[config.mk]
export PLATFORM = asap7
export DESIGN_NAME = sccb_camera_init_seq
export DESIGN_NICKNAME = d
export VERILOG_FILES = /design/src/rtl/sccb_pkg.sv /design/src/rtl/sccb_seq_timer.sv /design/src/rtl/sccb_camera_init_seq.sv
export SDC_FILE = /design/constraint.sdc
export NUM_CORES = 1
export LEC_CHECK = 0
export ABC_AREA = 1
export BUFFER_PORTS_ARGS = -buffer_cell BUFx2_ASAP7_75t_R
export CAP_MARGIN = 30
export CORE_UTILIZATION = 65
export CORNER = TC
export DETAILED_ROUTE_END_ITERATION = 10
export GPL_TIMING_DRIVEN = 0
export PLACE_DENSITY = 0.88
export SYNTH_ARGS = -nofsm -noshare
export SYNTH_HDL_FRONTEND = slang
export SYNTH_SLANG_ARGS = --single-unit
[constraint.sdc]
# times in ps, capacitances in fF
create_clock -name clk -period 1280 [get_ports clk]
set_input_delay 64 -clock clk [delete_from_list [all_inputs] [get_ports clk]]
set_output_delay 64 -clock clk [all_outputs]
set_load 1 [all_outputs]
[src/rtl/sccb_pkg.sv]
`default_nettype none
// +----------------------------------------------------------------------+
// | sccb_pkg                                                             |
// | Shared constants, state encoding and helpers for camera bring-up.    |
// | Revision: 1.0                                                        |
// +----------------------------------------------------------------------+
package sccb_pkg;

  localparam logic [15:0] END_MARK        = 16'hFFFF;
  localparam logic [7:0]  DELAY_TAG       = 8'hFE;
  localparam logic [7:0]  OV7670_DEV_ADDR = 8'h42;

  typedef enum logic [3:0] {
    ST_PWDN   = 4'd0,
    ST_RST    = 4'd1,
    ST_SETTLE = 4'd2,
    ST_FETCH  = 4'd3,
    ST_DECODE = 4'd4,
    ST_SEND   = 4'd5,
    ST_WAIT   = 4'd6,
    ST_DELAY  = 4'd7,
    ST_DONE   = 4'd8,
    ST_ERROR  = 4'd9
  } seq_state_e;

  function automatic int max_int(input int a, input int b);
    return (a > b) ? a : b;
  endfunction

  // Timer reload value for an interval of n cycles (zero-length treated as one).
  function automatic int cycles_m1(input int n);
    return (n > 1) ? n - 1 : 0;
  endfunction

endpackage
`default_nettype wire

[src/rtl/sccb_seq_timer.sv]
`default_nettype none
// +----------------------------------------------------------------------+
// | sccb_seq_timer                                                       |
// | Loadable down-counter with a zero flag for the timed sequence steps. |
// | Revision: 1.0                                                        |
// +----------------------------------------------------------------------+
module sccb_seq_timer #(
  parameter int         W       = 8,
  parameter logic [W-1:0] RST_VAL = '0
) (
  input  logic         clk,
  input  logic         reset,
  input  logic         i_load,
  input  logic [W-1:0] i_load_val,
  output logic         o_zero
);

  logic [W-1:0] r_count;

  always_ff @(posedge clk) begin
    if (reset) begin
      r_count <= RST_VAL;
    end else if (i_load) begin
      r_count <= i_load_val;
    end else if (r_count != '0) begin
      r_count <= r_count - 1'b1;
    end
  end

  assign o_zero = (r_count == '0);

endmodule
`default_nettype wire

[src/rtl/sccb_camera_init_seq.sv]
`default_nettype none
// +----------------------------------------------------------------------+
// | sccb_camera_init_seq                                                 |
// | Camera power-up sequencing and SCCB register-table walker.           |
// | Revision: 1.0                                                        |
// +----------------------------------------------------------------------+
module sccb_camera_init_seq
  import sccb_pkg::*;
#(
  parameter logic [7:0] DEV_ADDR      = OV7670_DEV_ADDR,
  parameter int         TBL_DEPTH     = 256,
  parameter int         ADDR_W        = $clog2(TBL_DEPTH),
  parameter int         PWDN_CYCLES   = 1000000,
  parameter int         RST_CYCLES    = 100000,
  parameter int         SETTLE_CYCLES = 1000000,
  parameter int         DELAY_CYCLES  = 100000,
  parameter int         MAX_RETRIES   = 3
) (
  input  logic              clk,
  input  logic              reset,
  input  logic              i_restart,
  output logic [ADDR_W-1:0] o_tbl_addr,
  input  logic [15:0]       i_tbl_data,
  output logic              o_sccb_req,
  output logic [7:0]        o_sccb_id,
  output logic [7:0]        o_sccb_reg,
  output logic [7:0]        o_sccb_val,
  input  logic              i_sccb_ready,
  input  logic              i_sccb_done,
  input  logic              i_sccb_nack,
  output logic              o_cam_pwdn,
  output logic              o_cam_reset_n,
  output logic              o_init_done,
  output logic              o_init_error,
  output logic [ADDR_W-1:0] o_err_index,
  output logic [ADDR_W:0]   o_regs_written
);

  localparam int CNT_MAX = max_int(max_int(PWDN_CYCLES, RST_CYCLES),
                                   max_int(SETTLE_CYCLES, 255 * DELAY_CYCLES));
  localparam int CNT_W   = (CNT_MAX < 2) ? 1 : $clog2(CNT_MAX + 1);
  localparam int RTRY_W  = (MAX_RETRIES < 1) ? 1 : $clog2(MAX_RETRIES + 1);

  localparam logic [CNT_W-1:0]  PWDN_LOAD   = CNT_W'(cycles_m1(PWDN_CYCLES));
  localparam logic [CNT_W-1:0]  RST_LOAD    = CNT_W'(cycles_m1(RST_CYCLES));
  localparam logic [CNT_W-1:0]  SETTLE_LOAD = CNT_W'(cycles_m1(SETTLE_CYCLES));
  localparam logic [RTRY_W-1:0] RTRY_MAX    = RTRY_W'(MAX_RETRIES);
  localparam logic [ADDR_W:0]   IDX_END     = (ADDR_W + 1)'(TBL_DEPTH);

  seq_state_e        r_state;
  seq_state_e        w_next;

  logic [ADDR_W:0]   r_idx;
  logic [RTRY_W-1:0] r_retries;
  logic [7:0]        r_reg;
  logic [7:0]        r_val;
  logic [ADDR_W:0]   r_regs_written;
  logic [ADDR_W-1:0] r_err_index;
  logic              r_cam_pwdn;
  logic              r_cam_reset_n;

  logic              w_clear;
  logic              w_idx_clr;
  logic              w_idx_inc;
  logic              w_latch;
  logic              w_retry_inc;
  logic              w_wr_inc;
  logic              w_err_latch;
  logic              w_tmr_load;
  logic [CNT_W-1:0]  w_tmr_val;
  logic              w_tmr_zero;
  logic [CNT_W-1:0]  w_delay_len;

  // Reset presets the timer for the power-down interval so PWDN runs its full length.
  sccb_seq_timer #(
    .W       (CNT_W),
    .RST_VAL (PWDN_LOAD)
  ) u_timer (
    .clk        (clk),
    .reset      (reset),
    .i_load     (w_tmr_load),
    .i_load_val (w_tmr_val),
    .o_zero     (w_tmr_zero)
  );

  assign w_delay_len = CNT_W'(i_tbl_data[7:0]) * CNT_W'(DELAY_CYCLES);

  always_ff @(posedge clk) begin
    if (reset) begin
      r_state <= ST_PWDN;
    end else begin
      r_state <= w_next;
    end
  end

  always_comb begin
    w_next      = r_state;
    w_clear     = 1'b0;
    w_idx_clr   = 1'b0;
    w_idx_inc   = 1'b0;
    w_latch     = 1'b0;
    w_retry_inc = 1'b0;
    w_wr_inc    = 1'b0;
    w_err_latch = 1'b0;
    w_tmr_load  = 1'b0;
    w_tmr_val   = '0;

    if (i_restart) begin
      w_next     = ST_PWDN;
      w_clear    = 1'b1;
      w_tmr_load = 1'b1;
      w_tmr_val  = PWDN_LOAD;
    end else begin
      case (r_state)
        ST_PWDN: begin
          if (w_tmr_zero) begin
            w_next     = ST_RST;
            w_tmr_load = 1'b1;
            w_tmr_val  = RST_LOAD;
          end
        end
        ST_RST: begin
          if (w_tmr_zero) begin
            w_next     = ST_SETTLE;
            w_tmr_load = 1'b1;
            w_tmr_val  = SETTLE_LOAD;
          end
        end
        ST_SETTLE: begin
          if (w_tmr_zero) begin
            w_next    = ST_FETCH;
            w_idx_clr = 1'b1;
          end
        end
        ST_FETCH: begin
          w_next = ST_DECODE;
        end
        ST_DECODE: begin
          if ((r_idx == IDX_END) || (i_tbl_data == END_MARK)) begin
            w_next = ST_DONE;
          end else if (i_tbl_data[15:8] == DELAY_TAG) begin
            // A zero-length delay marker is simply stepped over.
            if (w_delay_len != '0) begin
              w_next     = ST_DELAY;
              w_tmr_load = 1'b1;
              w_tmr_val  = w_delay_len - 1'b1;
            end else begin
              w_next    = ST_FETCH;
              w_idx_inc = 1'b1;
            end
          end else begin
            w_next  = ST_SEND;
            w_latch = 1'b1;
          end
        end
        ST_SEND: begin
          if (i_sccb_ready) begin
            w_next = ST_WAIT;
          end
        end
        ST_WAIT: begin
          if (i_sccb_done) begin
            if (!i_sccb_nack) begin
              w_next    = ST_FETCH;
              w_wr_inc  = 1'b1;
              w_idx_inc = 1'b1;
            end else if (r_retries < RTRY_MAX) begin
              w_next      = ST_SEND;
              w_retry_inc = 1'b1;
            end else begin
              w_next      = ST_ERROR;
              w_err_latch = 1'b1;
            end
          end
        end
        ST_DELAY: begin
          if (w_tmr_zero) begin
            w_next    = ST_FETCH;
            w_idx_inc = 1'b1;
          end
        end
        ST_DONE, ST_ERROR: begin
          w_next = r_state;
        end
        default: begin
          w_next     = ST_PWDN;
          w_clear    = 1'b1;
          w_tmr_load = 1'b1;
          w_tmr_val  = PWDN_LOAD;
        end
      endcase
    end
  end

  always_ff @(posedge clk) begin
    if (reset || w_clear) begin
      r_idx          <= '0;
      r_retries      <= '0;
      r_reg          <= '0;
      r_val          <= '0;
      r_regs_written <= '0;
      r_err_index    <= '0;
    end else begin
      if (w_idx_clr) begin
        r_idx <= '0;
      end else if (w_idx_inc) begin
        r_idx <= r_idx + 1'b1;
      end
      if (w_latch) begin
        r_reg     <= i_tbl_data[15:8];
        r_val     <= i_tbl_data[7:0];
        r_retries <= '0;
      end else if (w_retry_inc) begin
        r_retries <= r_retries + 1'b1;
      end
      if (w_wr_inc) begin
        r_regs_written <= r_regs_written + 1'b1;
      end
      if (w_err_latch) begin
        r_err_index <= r_idx[ADDR_W-1:0];
      end
    end
  end

  // Camera pins come straight from flops so they never glitch off-chip.
  always_ff @(posedge clk) begin
    if (reset) begin
      r_cam_pwdn    <= 1'b1;
      r_cam_reset_n <= 1'b0;
    end else begin
      r_cam_pwdn    <= (w_next == ST_PWDN);
      r_cam_reset_n <= !((w_next == ST_PWDN) || (w_next == ST_RST));
    end
  end

  assign o_tbl_addr     = r_idx[ADDR_W-1:0];
  assign o_sccb_req     = (r_state == ST_SEND);
  assign o_sccb_id      = DEV_ADDR;
  assign o_sccb_reg     = r_reg;
  assign o_sccb_val     = r_val;
  assign o_cam_pwdn     = r_cam_pwdn;
  assign o_cam_reset_n  = r_cam_reset_n;
  assign o_init_done    = (r_state == ST_DONE);
  assign o_init_error   = (r_state == ST_ERROR);
  assign o_err_index    = r_err_index;
  assign o_regs_written = r_regs_written;

endmodule
`default_nettype wire
* After elaboration in Yosys (flattened, before gate mapping) *
Index checks and enable logic that the tools add are counted.

storage, ports and cells
  flip-flop bits (word level) = 75
  logic and storage cells = 101
  input bits = 22
  output and inout bits = 54

cells by class
  multipliers = 1
  reduce and logical (&&, ||, !) cells = 17
  eq/ne operators = 13
  magnitude comparators = 1
  add/sub/neg operators = 5
  muxes and demuxes = 54

operators by type and width
  kind                   number
  $mux 25                6
  $pmux 25 s4            1
  $reduce_bool 25->1     2
  $sub 25x1->25 const B  2
  $mux 4                 10
  $pmux 4 s8             1
  $mux 1                 31
  $logic_not 25->1       1
  $mul 8x12->20 const B  1
  $mux 20                1
  $add 9x1->9 const B    2
  $mux 17                1
  $eq 16x16->1 const B   1
  $eq 4x3->1 const B     4
  $reduce_or 10->1       1
  $reduce_or 2->1        5
  $eq 9x9->1 const B     1
  $eq 4x1->1 const B     2
  $eq 4x2->1 const B     2
  $eq 4x4->1 const B     2
  $eq 8x8->1 const B     1
  $logic_not 4->1        2
  $reduce_or 7->1        1
  $pmux 1 s3             2
  other kinds (6)        8

* Longest topological paths before layout *
Gate-level depths: netlist (run 1).

  word-level depth = 10
  depth in mapped cells = 19
  depth with buffers taken out = 18

* Modules after synthesis *
From an unflattened synthesis (run 1), not the netlist that was laid out.

unflattened totals
  cells, all modules = 927
  area total of the unflattened synthesis = 102.745 um2

modules (own cells, without submodules)
  module                cells each  area an instance (um2)  seq. area each (um2)  instances
  sccb_camera_init_seq  690         74.416                  14.580                1
  sccb_seq_timer        237         28.329                  7.290                 1

* Worst setup path before layout (run 1) *
Ideal clock, no wire load.

  kind = input to register
  from = input i_tbl_data[4]
  to = register u_timer.r_count[13]
  library setup time = 20.5 ps
  stages = 17
  setup slack = 693.2 ps
  data arrival time = 566.4 ps
  buffers on the path = 2
  data required time = 1259.5 ps
  cell sequence = BUFx3 INVx2 FAx1 INVx1 FAx1 FAx1 XOR2x1 XOR2x1 OR2x2 NOR2x2 INVx3 NAND2x2 INVx6 NOR2x2 BUFx12f AOI22x1 NOR2x2

on the way
  cells in the longest elaborated chain, start to end = 8
  elaborated cells on any way between the ends = 17
  classes of those cells = add/sub (1); mul (1); eq/ne (1); mux (11); reduce/logical (3)

RTL lines
  item                                                        line                                                      source
  start, declared                                             sccb_camera_init_seq.sv:23                                input logic [15:0] i_tbl_data,
  $mul 8x12->20                                               sccb_camera_init_seq.sv:86                                assign w_delay_len = CNT_W'(i_tbl_data[7:0]) * CNT_W'(DELAY_CYCLES);
  $sub 25x1->25 / $reduce_bool 25->1 (equally long branches)  sccb_camera_init_seq.sv:146, sccb_camera_init_seq.sv:143
  $mux 25 / $mux 1 (equally long branches)                    sccb_camera_init_seq.sv:143                               if (w_delay_len != '0) begin
  $mux 25 / $mux 1 (equally long branches)                    sccb_camera_init_seq.sv:141                               end else if (i_tbl_data[15:8] == DELAY_TAG) begin
  $mux 25 / $mux 1 (equally long branches)                    sccb_camera_init_seq.sv:139                               if ((r_idx == IDX_END) || (i_tbl_data == END_MARK)) begin
  $pmux 25 s4 / $pmux 1 s3 (equally long branches)            sccb_camera_init_seq.sv:114                               case (r_state)
  $mux 25 / $mux 1 (equally long branches)                    sccb_camera_init_seq.sv:108                               if (i_restart) begin
  $mux 25 / $reduce_bool 2->1 (equally long branches)         --
  end signal, assigned                                        sccb_seq_timer.sv:24                                      r_count <= i_load_val;
  end signal, assigned                                        sccb_seq_timer.sv:26                                      r_count <= r_count - 1'b1;
  end, declared                                               sccb_seq_timer.sv:18                                      logic [W-1:0] r_count;

Parallel ways exist; a longest one is shown, timed or not.
A chain may end at the register's enable or synchronous reset.

* Worst setup path after layout (run 1) *
  from = input i_tbl_data[4]
  to = register u_timer.r_count[23]

Same word-level chain as after synthesis.

==> impl_metrics.json, run 1 <==
{
  "result_of_the_run": "finished, final reports clean",
  "routabilityCongestion": 0.558,
  "worst_path_max_delay_cell": "FAx1",
  "setup.worst_path.start_class": "primary input",
  "grt_overflow": 0,
  "dr_wl_m4_microns": 164,
  "use_m3_pct": 21.3,
  "layout.cells.most_common": "INVx1",
  "clock_skew_ps": 5.10,
  "critical_path.n_buffers_inverters": 7,
  "route.detailed.vias_per_inst": 6.76,
  "final.min_clock_period_ps": 595,
  "synthTopCellsByArea": "DFFHQNx1 (23%), NAND2x1 (8.7%), AOI21x1 (7.6%), OAI21x1 (7.6%), XOR2x2 (6.3%)",
  "final_area_sq_um": 104,
  "syn-cell-area_sq_um": 94.2,
  "largest_reg_flops": 25,
  "core_area_sq_um": 142,
  "die_area_sq_um": 197,
  "drt_drc_violations_left": 0,
  "timing_hold_violations_final": 0,
  "layout_common_cells": "INVx1 (129), BUFx2 (94), NAND2x1 (94)",
  "final.setup.worst_slack_ps": 685,
  "clock_tree.root_cell": "BUFx4",
  "yosys_warnings": 1,
  "worst_path_largest_cell_delay_ps": 86,
  "area_delta_synth_final_pct": 10.6,
  "ant_nets": 0,
  "filler_cell_count": 790,
  "power.leakage_nw": 96.0,
  "wire_per_inst_microns": 1.68,
  "postSynthRegisterBits": 75,
  "antenna-diode-count": 0,
  "m3_wirelength_microns": 806,
  "power_per_cell_area_nw_per_um2": 1910,
  "regMostFlops": "u_timer.r_count",
  "detailedRoute.firstPassIterationCount": 3,
  "clkSinkCount": 75,
  "ys_async_sr_fraction_pct": 0,
  "cp_max_fo": 10,
  "ys_seq_area_share_pct": 23.2,
  "die-height_microns": 14.0,
  "finalCoreUtilization_pct": 73.1,
  "syn_avg_cell_area_sq_um": 0.115,
  "numCtsBuffers": 9,
  "timing.max_cap.violations": 0,
  "cts_hold_repair.buffers": 0,
  "detailroute.via_count": 6731,
  "rsz_0062_raised_after_global_routing": "false",
  "drive_gt1_share_pct": 31.6,
  "synth_top_area_share_pct": 23.2,
  "port_buffers": 66,
  "io_pins": 76,
  "pin_slew_with_the_least_headroom_to_its_limit_ps": 105,
  "timing.final.crit_share_pct": 46.5,
  "drt_wl_total_microns": 1670,
  "synth_top_cell_by_area": "DFFHQNx1",
  "dieWidth_microns": 14.0,
  "ir_worst_vdd_v": 0.000642,
  "m2_resource_use_gr_pct": 25.5,
  "num_rows": 44,
  "wire_length_of_the_first_global_routing_pass_microns": 2800,
  "detailedRoute.firstIterationViolations": 135,
  "finish.net_count": 934,
  "critical_path.top_delay_family": "adder cells",
  "floorplan.initialDensity_pct": 66.2,
  "cts-root-to-sink-buffers": 2,
  "finalSetupViolCount": 0,
  "gr-usage-m4_pct": 3.76,
  "critical_path.most_common_cell": "FAx1",
  "routedLengthm2_microns": 657,
  "tritoncts": "built",
  "slew_viol_final": 0,
  "worstPathRequired_ps": 1331,
  "grt-busiest-layer": "M2",
  "dominantRegCellSynth": "DFFHQNx1",
  "clk_latency_ps": 66,
  "place_hpwl_microns": 1410,
  "synthDistinctLibCells": 46,
  "placedInstanceArea_sq_um": 102,
  "criticalPathCategory": "primary input to flip-flop",
  "cp-end-kind": "flip-flop",
  "hold_ws_ps": 27.4,
  "clk_pin_slew_ps": 27,
  "grtUsageTotal_pct": 10.9,
  "critPathArrivalTime_ps": 646,
  "largest_net_degree_at_the_start_of_global_routing": 15,
  "htree_num_levels": 3,
  "maxSlewHeadroom_pct": 67.2,
  "post-cts-setup-buffers": 0,
  "fmax_mhz": 1680,
  "cells_after_synth": 819,
  "tns_ps": 0,
  "placement_setup_slack_ps": 616,
  "cts_repair_resize_count": 0,
  "worstPathCellList": "BUFx2, BUFx3, INVx2, FAx1, INVx1, FAx1, FAx1, INVx1, NAND2x1, AO21x1, XOR2x2, NOR2x2, INVx3, NAND2x2, NAND3x2, OAI21x1, BUFx12f, AOI21x1",
  "grt_pass1_vias": 6261,
  "timing.hold.worst.class": "primary input to flip-flop"
}
-- report_power, final --
group	internal (mW)	total (mW)	switching, mW
Clock	0.0267	0.0548	0.0281
Sequential	0.0691	0.0694	0.000303
Combinational	0.0305	0.0751	0.0445
Total	0.126	0.199	0.0730
-- final timing paths --
kind                                         from                                to  slack [ps]  cells past startpoint
setup / recovery                    i_tbl_data[4]  u_timer.r_count[23]$_SDFFE_PP0P_         685                     18
hold reg to reg             r_idx[6]$_SDFFE_PP0P_             r_idx[6]$_SDFFE_PP0P_          56                      1
setup reg to reg  u_timer.r_count[1]$_SDFFE_PP1P_  u_timer.r_count[23]$_SDFFE_PP0P_         839                     12
hold / removal                              reset   u_timer.r_count[5]$_SDFFE_PP1P_          27                      2
-- cell usage after synthesis (2+ instances only) --
cell type / instances
OA211x2: 27
AO21x1: 36
BUFx2: 27
INVx4: 2
NAND2x2: 4
XNOR2x2: 9
FAx1: 10
NAND3x1: 8
OAI21x1: 61
NAND3x2: 2
OR4x1: 2
DFFHQNx1: 75
INVx1: 129
NOR2x2: 7
AND4x1: 7
AOI21x1: 61
OR2x2: 8
NOR3x2: 3
OA21x2: 11
BUFx12f: 2
INVx2: 4
AND3x1: 34
NAND2x1: 94
XOR2x2: 37
AOI211x1: 4
NOR3x1: 2
NOR2x1: 60
AOI22x1: 4
XOR2x1: 4
AND5x1: 2
BUFx6f: 5
OR3x1: 16
AND2x2: 46
BUFx3: 4
-- layer usage --
metal | share of wire, % | up-vias
M1 | - | 2750
M2 | 39 | 3591
M3 | 48 | 329
M4 | 9.8 | 61
M5 | 2.6 | 0
M6 | 0 | 0
M7 | 0 | -
-- final cells by class --
| class | instances | area (sq um) | share of cell area (%) |
|---|---|---|---|
| Clock buffer | 12 | 1.63 | 1.57 |
| Tap cell | 88 | 2.57 | 2.46 |
| Tie cell | 8 | 0.350 | 0.336 |
| Clock inverter | 4 | 0.671 | 0.644 |
| Buffer | 39 | 3.69 | 3.54 |
| Multi-Input combinational cell | 566 | 62.3 | 59.8 |
| Inverter | 137 | 6.24 | 5.99 |
| Sequential cell | 75 | 21.9 | 21.0 |
| Timing Repair Buffer | 66 | 4.81 | 4.62 |
-- worst reg2reg max path: stages (launching register included) --
cell and delay (ps):
DFFHQNx1 68, AND4x2 29, BUFx6f 21, NAND3x2 29
NOR3x2 28, NAND2x1 36, NOR3x2 30, NAND3x1 34
NOR3x1 32, INVx1 37, OAI21x1 35, BUFx12f 34
AOI21x1 16
-- per-stage QoR --
step | power, mW | instances
2_1_floorplan | 0.140 | 825
3_3_place_gp | 0.147 | 979
3_5_place_dp | 0.147 | 979
4_1_cts | 0.200 | 995
5_1_grt | 0.206 | 995
6_report | 0.199 | 995
-- logic make-up after synthesis --
logic type      count (synthesis)  synth area share [%]
xor+xnor                       50                  8.57
fa+ha+maj                      12                  2.46
buf+inv                       176                  10.5
other cells                     2                0.0929
compound gates                207                  24.8
flops                          75                  23.2
simple gates                  297                  30.4
(Power assumes the default switching activity.)
==> run 2, diff against run 1 <==
--- a/config.mk
+++ b/config.mk
@@ -8,11 +8,11 @@
 export ABC_AREA = 1
 export BUFFER_PORTS_ARGS = -buffer_cell BUFx2_ASAP7_75t_R
 export CAP_MARGIN = 30
-export CORE_UTILIZATION = 65
+export CORE_UTILIZATION = 60
 export CORNER = TC
 export DETAILED_ROUTE_END_ITERATION = 10
 export GPL_TIMING_DRIVEN = 0
-export PLACE_DENSITY = 0.88
+export PLACE_DENSITY = 0.83
 export SYNTH_ARGS = -nofsm -noshare
 export SYNTH_HDL_FRONTEND = slang
 export SYNTH_SLANG_ARGS = --single-unit
==> constraint.sdc (replaced) <==
# times in ps, capacitances in fF
create_clock -name clk -period 590 [get_ports clk]
set_input_delay 29.5 -clock clk [delete_from_list [all_inputs] [get_ports clk]]
set_output_delay 29.5 -clock clk [all_outputs]
set_load 1 [all_outputs]
==> run 2 against run 1 <==
Net effect: die area up 7.1%; hold slack got worse by 20 ps; final area grew 0.18%; critical endpoint is now u_timer.r_count[20]$_SDFFE_PP0P_; via count down 0.53%; critical path depth stayed put; total power rose by 120%; wire length increased by 0.90%; combinational power is 120% higher; flip-flop and latch count stayed put; final cell count up 0.50%; critical path type unchanged; non-clock buffer count up 1; largest power group unchanged.
==> impl_metrics.json, run 2 (same netlist as run 1, synthesis figures left out) <==
{
  "routabilityCongestion": 0.582,
  "timing.max_cap.violations": 0,
  "grt_overflow": 0,
  "dieWidth_microns": 14.5,
  "detailedRoute.firstIterationViolations": 113,
  "regMostFlops": "u_timer.r_count",
  "die_area_sq_um": 211,
  "antenna-diode-count": 0,
  "grtUsageTotal_pct": 10.1,
  "finalSetupViolCount": 0,
  "clock_tree.root_cell": "BUFx4",
  "timing.hold.worst.class": "primary input to flip-flop",
  "drive_gt1_share_pct": 31.7,
  "floorplan.initialDensity_pct": 60.8,
  "tritoncts": "built",
  "io_pins": 76,
  "hold_ws_ps": 7.55,
  "detailroute.via_count": 6695,
  "m3_wirelength_microns": 807,
  "pin_slew_with_the_least_headroom_to_its_limit_ps": 101,
  "wire_per_inst_microns": 1.69,
  "post-cts-setup-buffers": 0,
  "layout_common_cells": "INVx1 (129), BUFx2 (95), NAND2x1 (94)",
  "cp-end-kind": "flip-flop",
  "clk_latency_ps": 66,
  "placement_setup_slack_ps": -38.4,
  "routedLengthm2_microns": 654,
  "ant_nets": 0,
  "critPathArrivalTime_ps": 612,
  "place_hpwl_microns": 1410,
  "power.leakage_nw": 96.0,
  "ir_worst_vdd_v": 0.00176,
  "route.detailed.vias_per_inst": 6.70,
  "worstPathRequired_ps": 641,
  "result_of_the_run": "finished, final reports clean",
  "final.min_clock_period_ps": 560,
  "clk_pin_slew_ps": 26,
  "finalCoreUtilization_pct": 67.4,
  "cts-root-to-sink-buffers": 2,
  "clock_skew_ps": 4.50,
  "num_rows": 46,
  "grt_pass1_vias": 6120,
  "slew_viol_final": 0,
  "largest_reg_flops": 25,
  "timing.final.crit_share_pct": 95.0,
  "cp_max_fo": 10,
  "setup.worst_path.start_class": "primary input",
  "rsz_0062_raised_after_global_routing": "false",
  "largest_net_degree_at_the_start_of_global_routing": 15,
  "finish.net_count": 935,
  "cts_repair_resize_count": 0,
  "worst_hold_path.num_cells": 4,
  "core_area_sq_um": 155,
  "worstRegToRegCells": 12,
  "numCtsBuffers": 9,
  "wire_length_of_the_first_global_routing_pass_microns": 2790,
  "maxSlewHeadroom_pct": 68.3,
  "criticalPathCategory": "primary input to flip-flop",
  "final.setup.worst_slack_ps": 29.5,
  "die-height_microns": 14.5,
  "htree_num_levels": 3,
  "fmax_mhz": 1780,
  "area_delta_synth_final_pct": 10.8,
  "port_buffers": 66,
  "dr_wl_m4_microns": 173,
  "layout.cells.most_common": "INVx1",
  "detailedRoute.firstPassIterationCount": 3,
  "drt_wl_total_microns": 1690,
  "drt_drc_violations_left": 0,
  "clkSinkCount": 75,
  "power_per_cell_area_nw_per_um2": 4160,
  "timing_hold_violations_final": 0
}
-- run 2: cell types whose count changed in the layout (fill, tap and decap cells not counted), sizes merged --
cell  before  now
BUF      117  118
-- run 2: worst paths after layout --
path / from / end / slack, ps
min: i_restart / r_state[2]$_SDFF_PP0_ / 8
max reg2reg: u_timer.r_count[0]$_SDFFE_PP1P_ / u_timer.r_count[20]$_SDFFE_PP0P_ / 151
max: i_tbl_data[4] / u_timer.r_count[20]$_SDFFE_PP0P_ / 30
min reg2reg: r_idx[6]$_SDFFE_PP0P_ / r_idx[6]$_SDFFE_PP0P_ / 56
-- run 2: final cells by class --
cell class | instances | area (sq um)
Fill cell | 861 | 50.6
Timing Repair Buffer | 67 | 4.88
Inverter | 137 | 6.24
Clock inverter | 4 | 0.671
Multi-Input combinational cell | 566 | 62.3
Tap cell | 92 | 2.68
Sequential cell | 75 | 21.9
Tie cell | 8 | 0.350
Buffer | 39 | 3.69
Clock buffer | 12 | 1.63
-- run 2: timing repair --
action                                  4_1_cts  5_1_grt
hold buffers                                  1        0
endpoints found under the setup margin        0        0
endpoints found under the hold margin         5        0
-- run 2: layer usage --
layer / GRT usage [%] / part of all wire, %
M5: 2.70 / 3.0
M4: 2.99 / 10
M2: 23.7 / 39
M6: 0 / 0
M3: 19.6 / 48
M7: 0 / 0
-- run 2: power breakdown --
part | switching (mW) | internal [mW] | total [mW]
sequential | 0.000647 | 0.150 | 0.151
clock | 0.0623 | 0.0579 | 0.120
combinational | 0.0970 | 0.0662 | 0.163
total | 0.160 | 0.274 | 0.434
-- run 2: through the flow --
stage | instance area (sq um) | power (mW) | instances | TNS (ps)
after floorplan | 94.5 | 0.303 | 825 | 0
after global placement | 102 | 0.319 | 983 | -841
after detailed placement | 102 | 0.320 | 983 | -931
after CTS | 104 | 0.434 | 1000 | 0
after global routing | 104 | 0.447 | 1000 | 0
final | 104 | 0.434 | 1000 | 0
-- run 2: worst max-delay path, cell delays in order --
cell and delay, ps:
BUFx2 21, BUFx3 33, INVx2 23, FAx1 56
INVx1 19, FAx1 68, FAx1 92, INVx1 30
NAND2x1 12, AO21x1 26, XOR2x2 39, NOR2x2 14
INVx3 12, NAND2x2 21, NAND3x2 29, OAI21x1 32
BUFx12f 33, AOI21x1 14
==> run 3, diff against run 2 <==
--- a/config.mk
+++ b/config.mk
@@ -6,7 +6,7 @@
 export NUM_CORES = 1
 export LEC_CHECK = 0
 export ABC_AREA = 1
-export BUFFER_PORTS_ARGS = -buffer_cell BUFx2_ASAP7_75t_R
+export BUFFER_PORTS_ARGS = -buffer_cell BUFx4_ASAP7_75t_R
 export CAP_MARGIN = 30
 export CORE_UTILIZATION = 60
 export CORNER = TC
==> run 3 against run 2 <==
Net effect: setup slack lost 2.5 ps; register-to-register slack is essentially flat; total power grew 2.3%; sequential share of layout area shrank 0.42 points; non-clock buffer count is the same; sequential power is essentially flat; first-iteration DRC count grew 35%; hold slack gained 3.9 ps; global-route usage grew 0.36 points.
==> impl_metrics.json, run 3 (same netlist as run 1, synthesis figures left out) <==
{
  "result_of_the_run": "finished, final reports clean",
  "drive_gt1_share_pct": 31.7,
  "wire_length_of_the_first_global_routing_pass_microns": 2900,
  "final.min_clock_period_ps": 563,
  "detailedRoute.firstIterationViolations": 153,
  "cp-end-kind": "flip-flop",
  "final_area_sq_um": 106,
  "numCtsBuffers": 9,
  "core_area_sq_um": 155,
  "io_pins": 76,
  "critPathArrivalTime_ps": 614,
  "slew_viol_final": 0,
  "grtUsageTotal_pct": 10.4,
  "layout.cells.most_common": "INVx1",
  "wire_per_inst_microns": 1.73,
  "tns_ps": 0,
  "dieWidth_microns": 14.5,
  "route.detailed.vias_per_inst": 6.73,
  "totalPowerFinal_mw": 0.444,
  "drt_drc_violations_left": 0,
  "worstRegToRegCells": 12,
  "timing.final.crit_share_pct": 95.4,
  "power_per_cell_area_nw_per_um2": 4170,
  "fmax_mhz": 1780,
  "tritoncts": "built",
  "timing.max_cap.violations": 0,
  "critical_path.n_buffers_inverters": 7,
  "timing_hold_violations_final": 0,
  "power.leakage_nw": 102,
  "detailroute.via_count": 6734,
  "die_area_sq_um": 211,
  "largest_net_degree_at_the_start_of_global_routing": 15,
  "layout_common_cells": "INVx1 (129), NAND2x1 (94), BUFx4 (75), DFFHQNx1 (75)",
  "timing.hold.worst.class": "primary input to flip-flop",
  "grt_overflow": 0,
  "setup.worst_path.start_class": "primary input",
  "port_buffers": 66,
  "worst_path_largest_cell_delay_ps": 90,
  "regMostFlops": "u_timer.r_count",
  "cp_max_fo": 10,
  "antenna-diode-count": 0,
  "placedInstanceArea_sq_um": 104,
  "finish.net_count": 935,
  "worstPathCellList": "BUFx4, BUFx3, INVx2, FAx1, INVx1, FAx1, FAx1, INVx1, NAND2x1, AO21x1, XOR2x2, NOR2x2, INVx3, NAND2x2, NAND3x2, OAI21x1, BUFx12f, AOI21x1",
  "die-height_microns": 14.5,
  "criticalPathCategory": "primary input to flip-flop",
  "critical_path.most_common_cell": "FAx1",
  "ir_worst_vdd_v": 0.00169,
  "cts-root-to-sink-buffers": 2,
  "grt_pass1_vias": 6274,
  "floorplan.initialDensity_pct": 60.8,
  "clk_latency_ps": 65,
  "worst_path_max_delay_cell": "FAx1",
  "area_delta_synth_final_pct": 13.0,
  "drt_wl_total_microns": 1730,
  "detailedRoute.firstPassIterationCount": 4,
  "finalCoreUtilization_pct": 68.7,
  "routabilityCongestion": 0.573,
  "finalSetupViolCount": 0,
  "largest_reg_flops": 25,
  "rsz_0062_raised_after_global_routing": "false",
  "clk_pin_slew_ps": 26,
  "pin_slew_with_the_least_headroom_to_its_limit_ps": 104,
  "clock_skew_ps": 4.47,
  "critical_path_cell_count": 18,
  "clock_tree.root_cell": "BUFx4",
  "maxSlewHeadroom_pct": 67.4,
  "critical_path.top_delay_family": "adder cells",
  "worstPathRequired_ps": 641,
  "htree_num_levels": 3,
  "clkSinkCount": 75,
  "num_rows": 46,
  "worst_hold_path.num_cells": 4,
  "filler_cell_count": 843,
  "place_hpwl_microns": 1430,
  "ant_nets": 0
}
## run 3: cell count changes in the layout (fill, tap and decap cells not counted)
cell    previous run  this run
BUFx10             1         0
BUFx2             95        29
BUFx24             1         2
BUFx4              9        75
INVx3              1         2
INVx5              2         1
## run 3: path summary, 6_finish.rpt
kind	start	endpoint	slack, ps
max	i_tbl_data[4]	u_timer.r_count[24]$_SDFFE_PP0P_	27
min	i_restart	r_state[2]$_SDFF_PP0_	11
max reg2reg	u_timer.r_count[1]$_SDFFE_PP1P_	u_timer.r_count[24]$_SDFFE_PP0P_	150
min reg2reg	r_idx[6]$_SDFFE_PP0P_	r_idx[6]$_SDFFE_PP0P_	57
## run 3: final cells by class
class | count | area, sq um | share of cell area (%)
clock buffer | 12 | 1.87 | 1.75
tie | 8 | 0.350 | 0.329
inverter | 137 | 6.24 | 5.86
clock inverter | 4 | 0.642 | 0.602
timing repair buffer | 67 | 6.81 | 6.39
tap | 92 | 2.68 | 2.52
multi-input combinational | 566 | 62.3 | 58.5
buffer | 39 | 3.69 | 3.46
sequential | 75 | 21.9 | 20.5
## run 3: where the power goes
part           total (mW)  internal (mW)  switching [mW]  leakage, nW
clock network       0.128         0.0673          0.0609         3.11
registers           0.151          0.150        0.000654         16.4
logic               0.165         0.0676          0.0976         82.5
## run 3: per-stage QoR
step           hold WS, ps  setup slack [ps]  instances
2_1_floorplan         35.2              37.7        825
3_3_place_gp          58.4             -34.8        983
3_5_place_dp          57.7             -38.0        983
4_1_cts               8.34              35.8       1000
5_1_grt               9.43             0.898       1000
6_report              11.4              27.0       1000
## run 3: layer usage
| metal | global-route usage [%] | routed length, microns | vias to the layer above |
|---|---|---|---|
| M1 | - | - | 2753 |
| M6 | 0 | 0 | 0 |
| M5 | 2.90 | 54 | 0 |
| M4 | 2.85 | 157 | 59 |
| M3 | 20.5 | 850 | 336 |
| M2 | 24.5 | 666 | 3586 |
| M7 | 0 | 0 | - |
## run 3: repair_timing
action	CTS	global route
gates resized for setup	0	0
hold buffers	1	0
endpoints found under the setup margin	0	0
hold endpoints to repair	5	0
setup buffers	0	0
## run 3: worst reg2reg max path: stages, from the launching register on
cell      delay [ps]
DFFHQNx1          68
AND4x2            29
BUFx6f            21
NAND3x2           29
NOR3x2            28
NAND2x1           35
NOR3x2            30
NAND3x1           34
NOR3x1            31
INVx1             37
OAI21x1           35
BUFx12f           34
AOI21x1           16
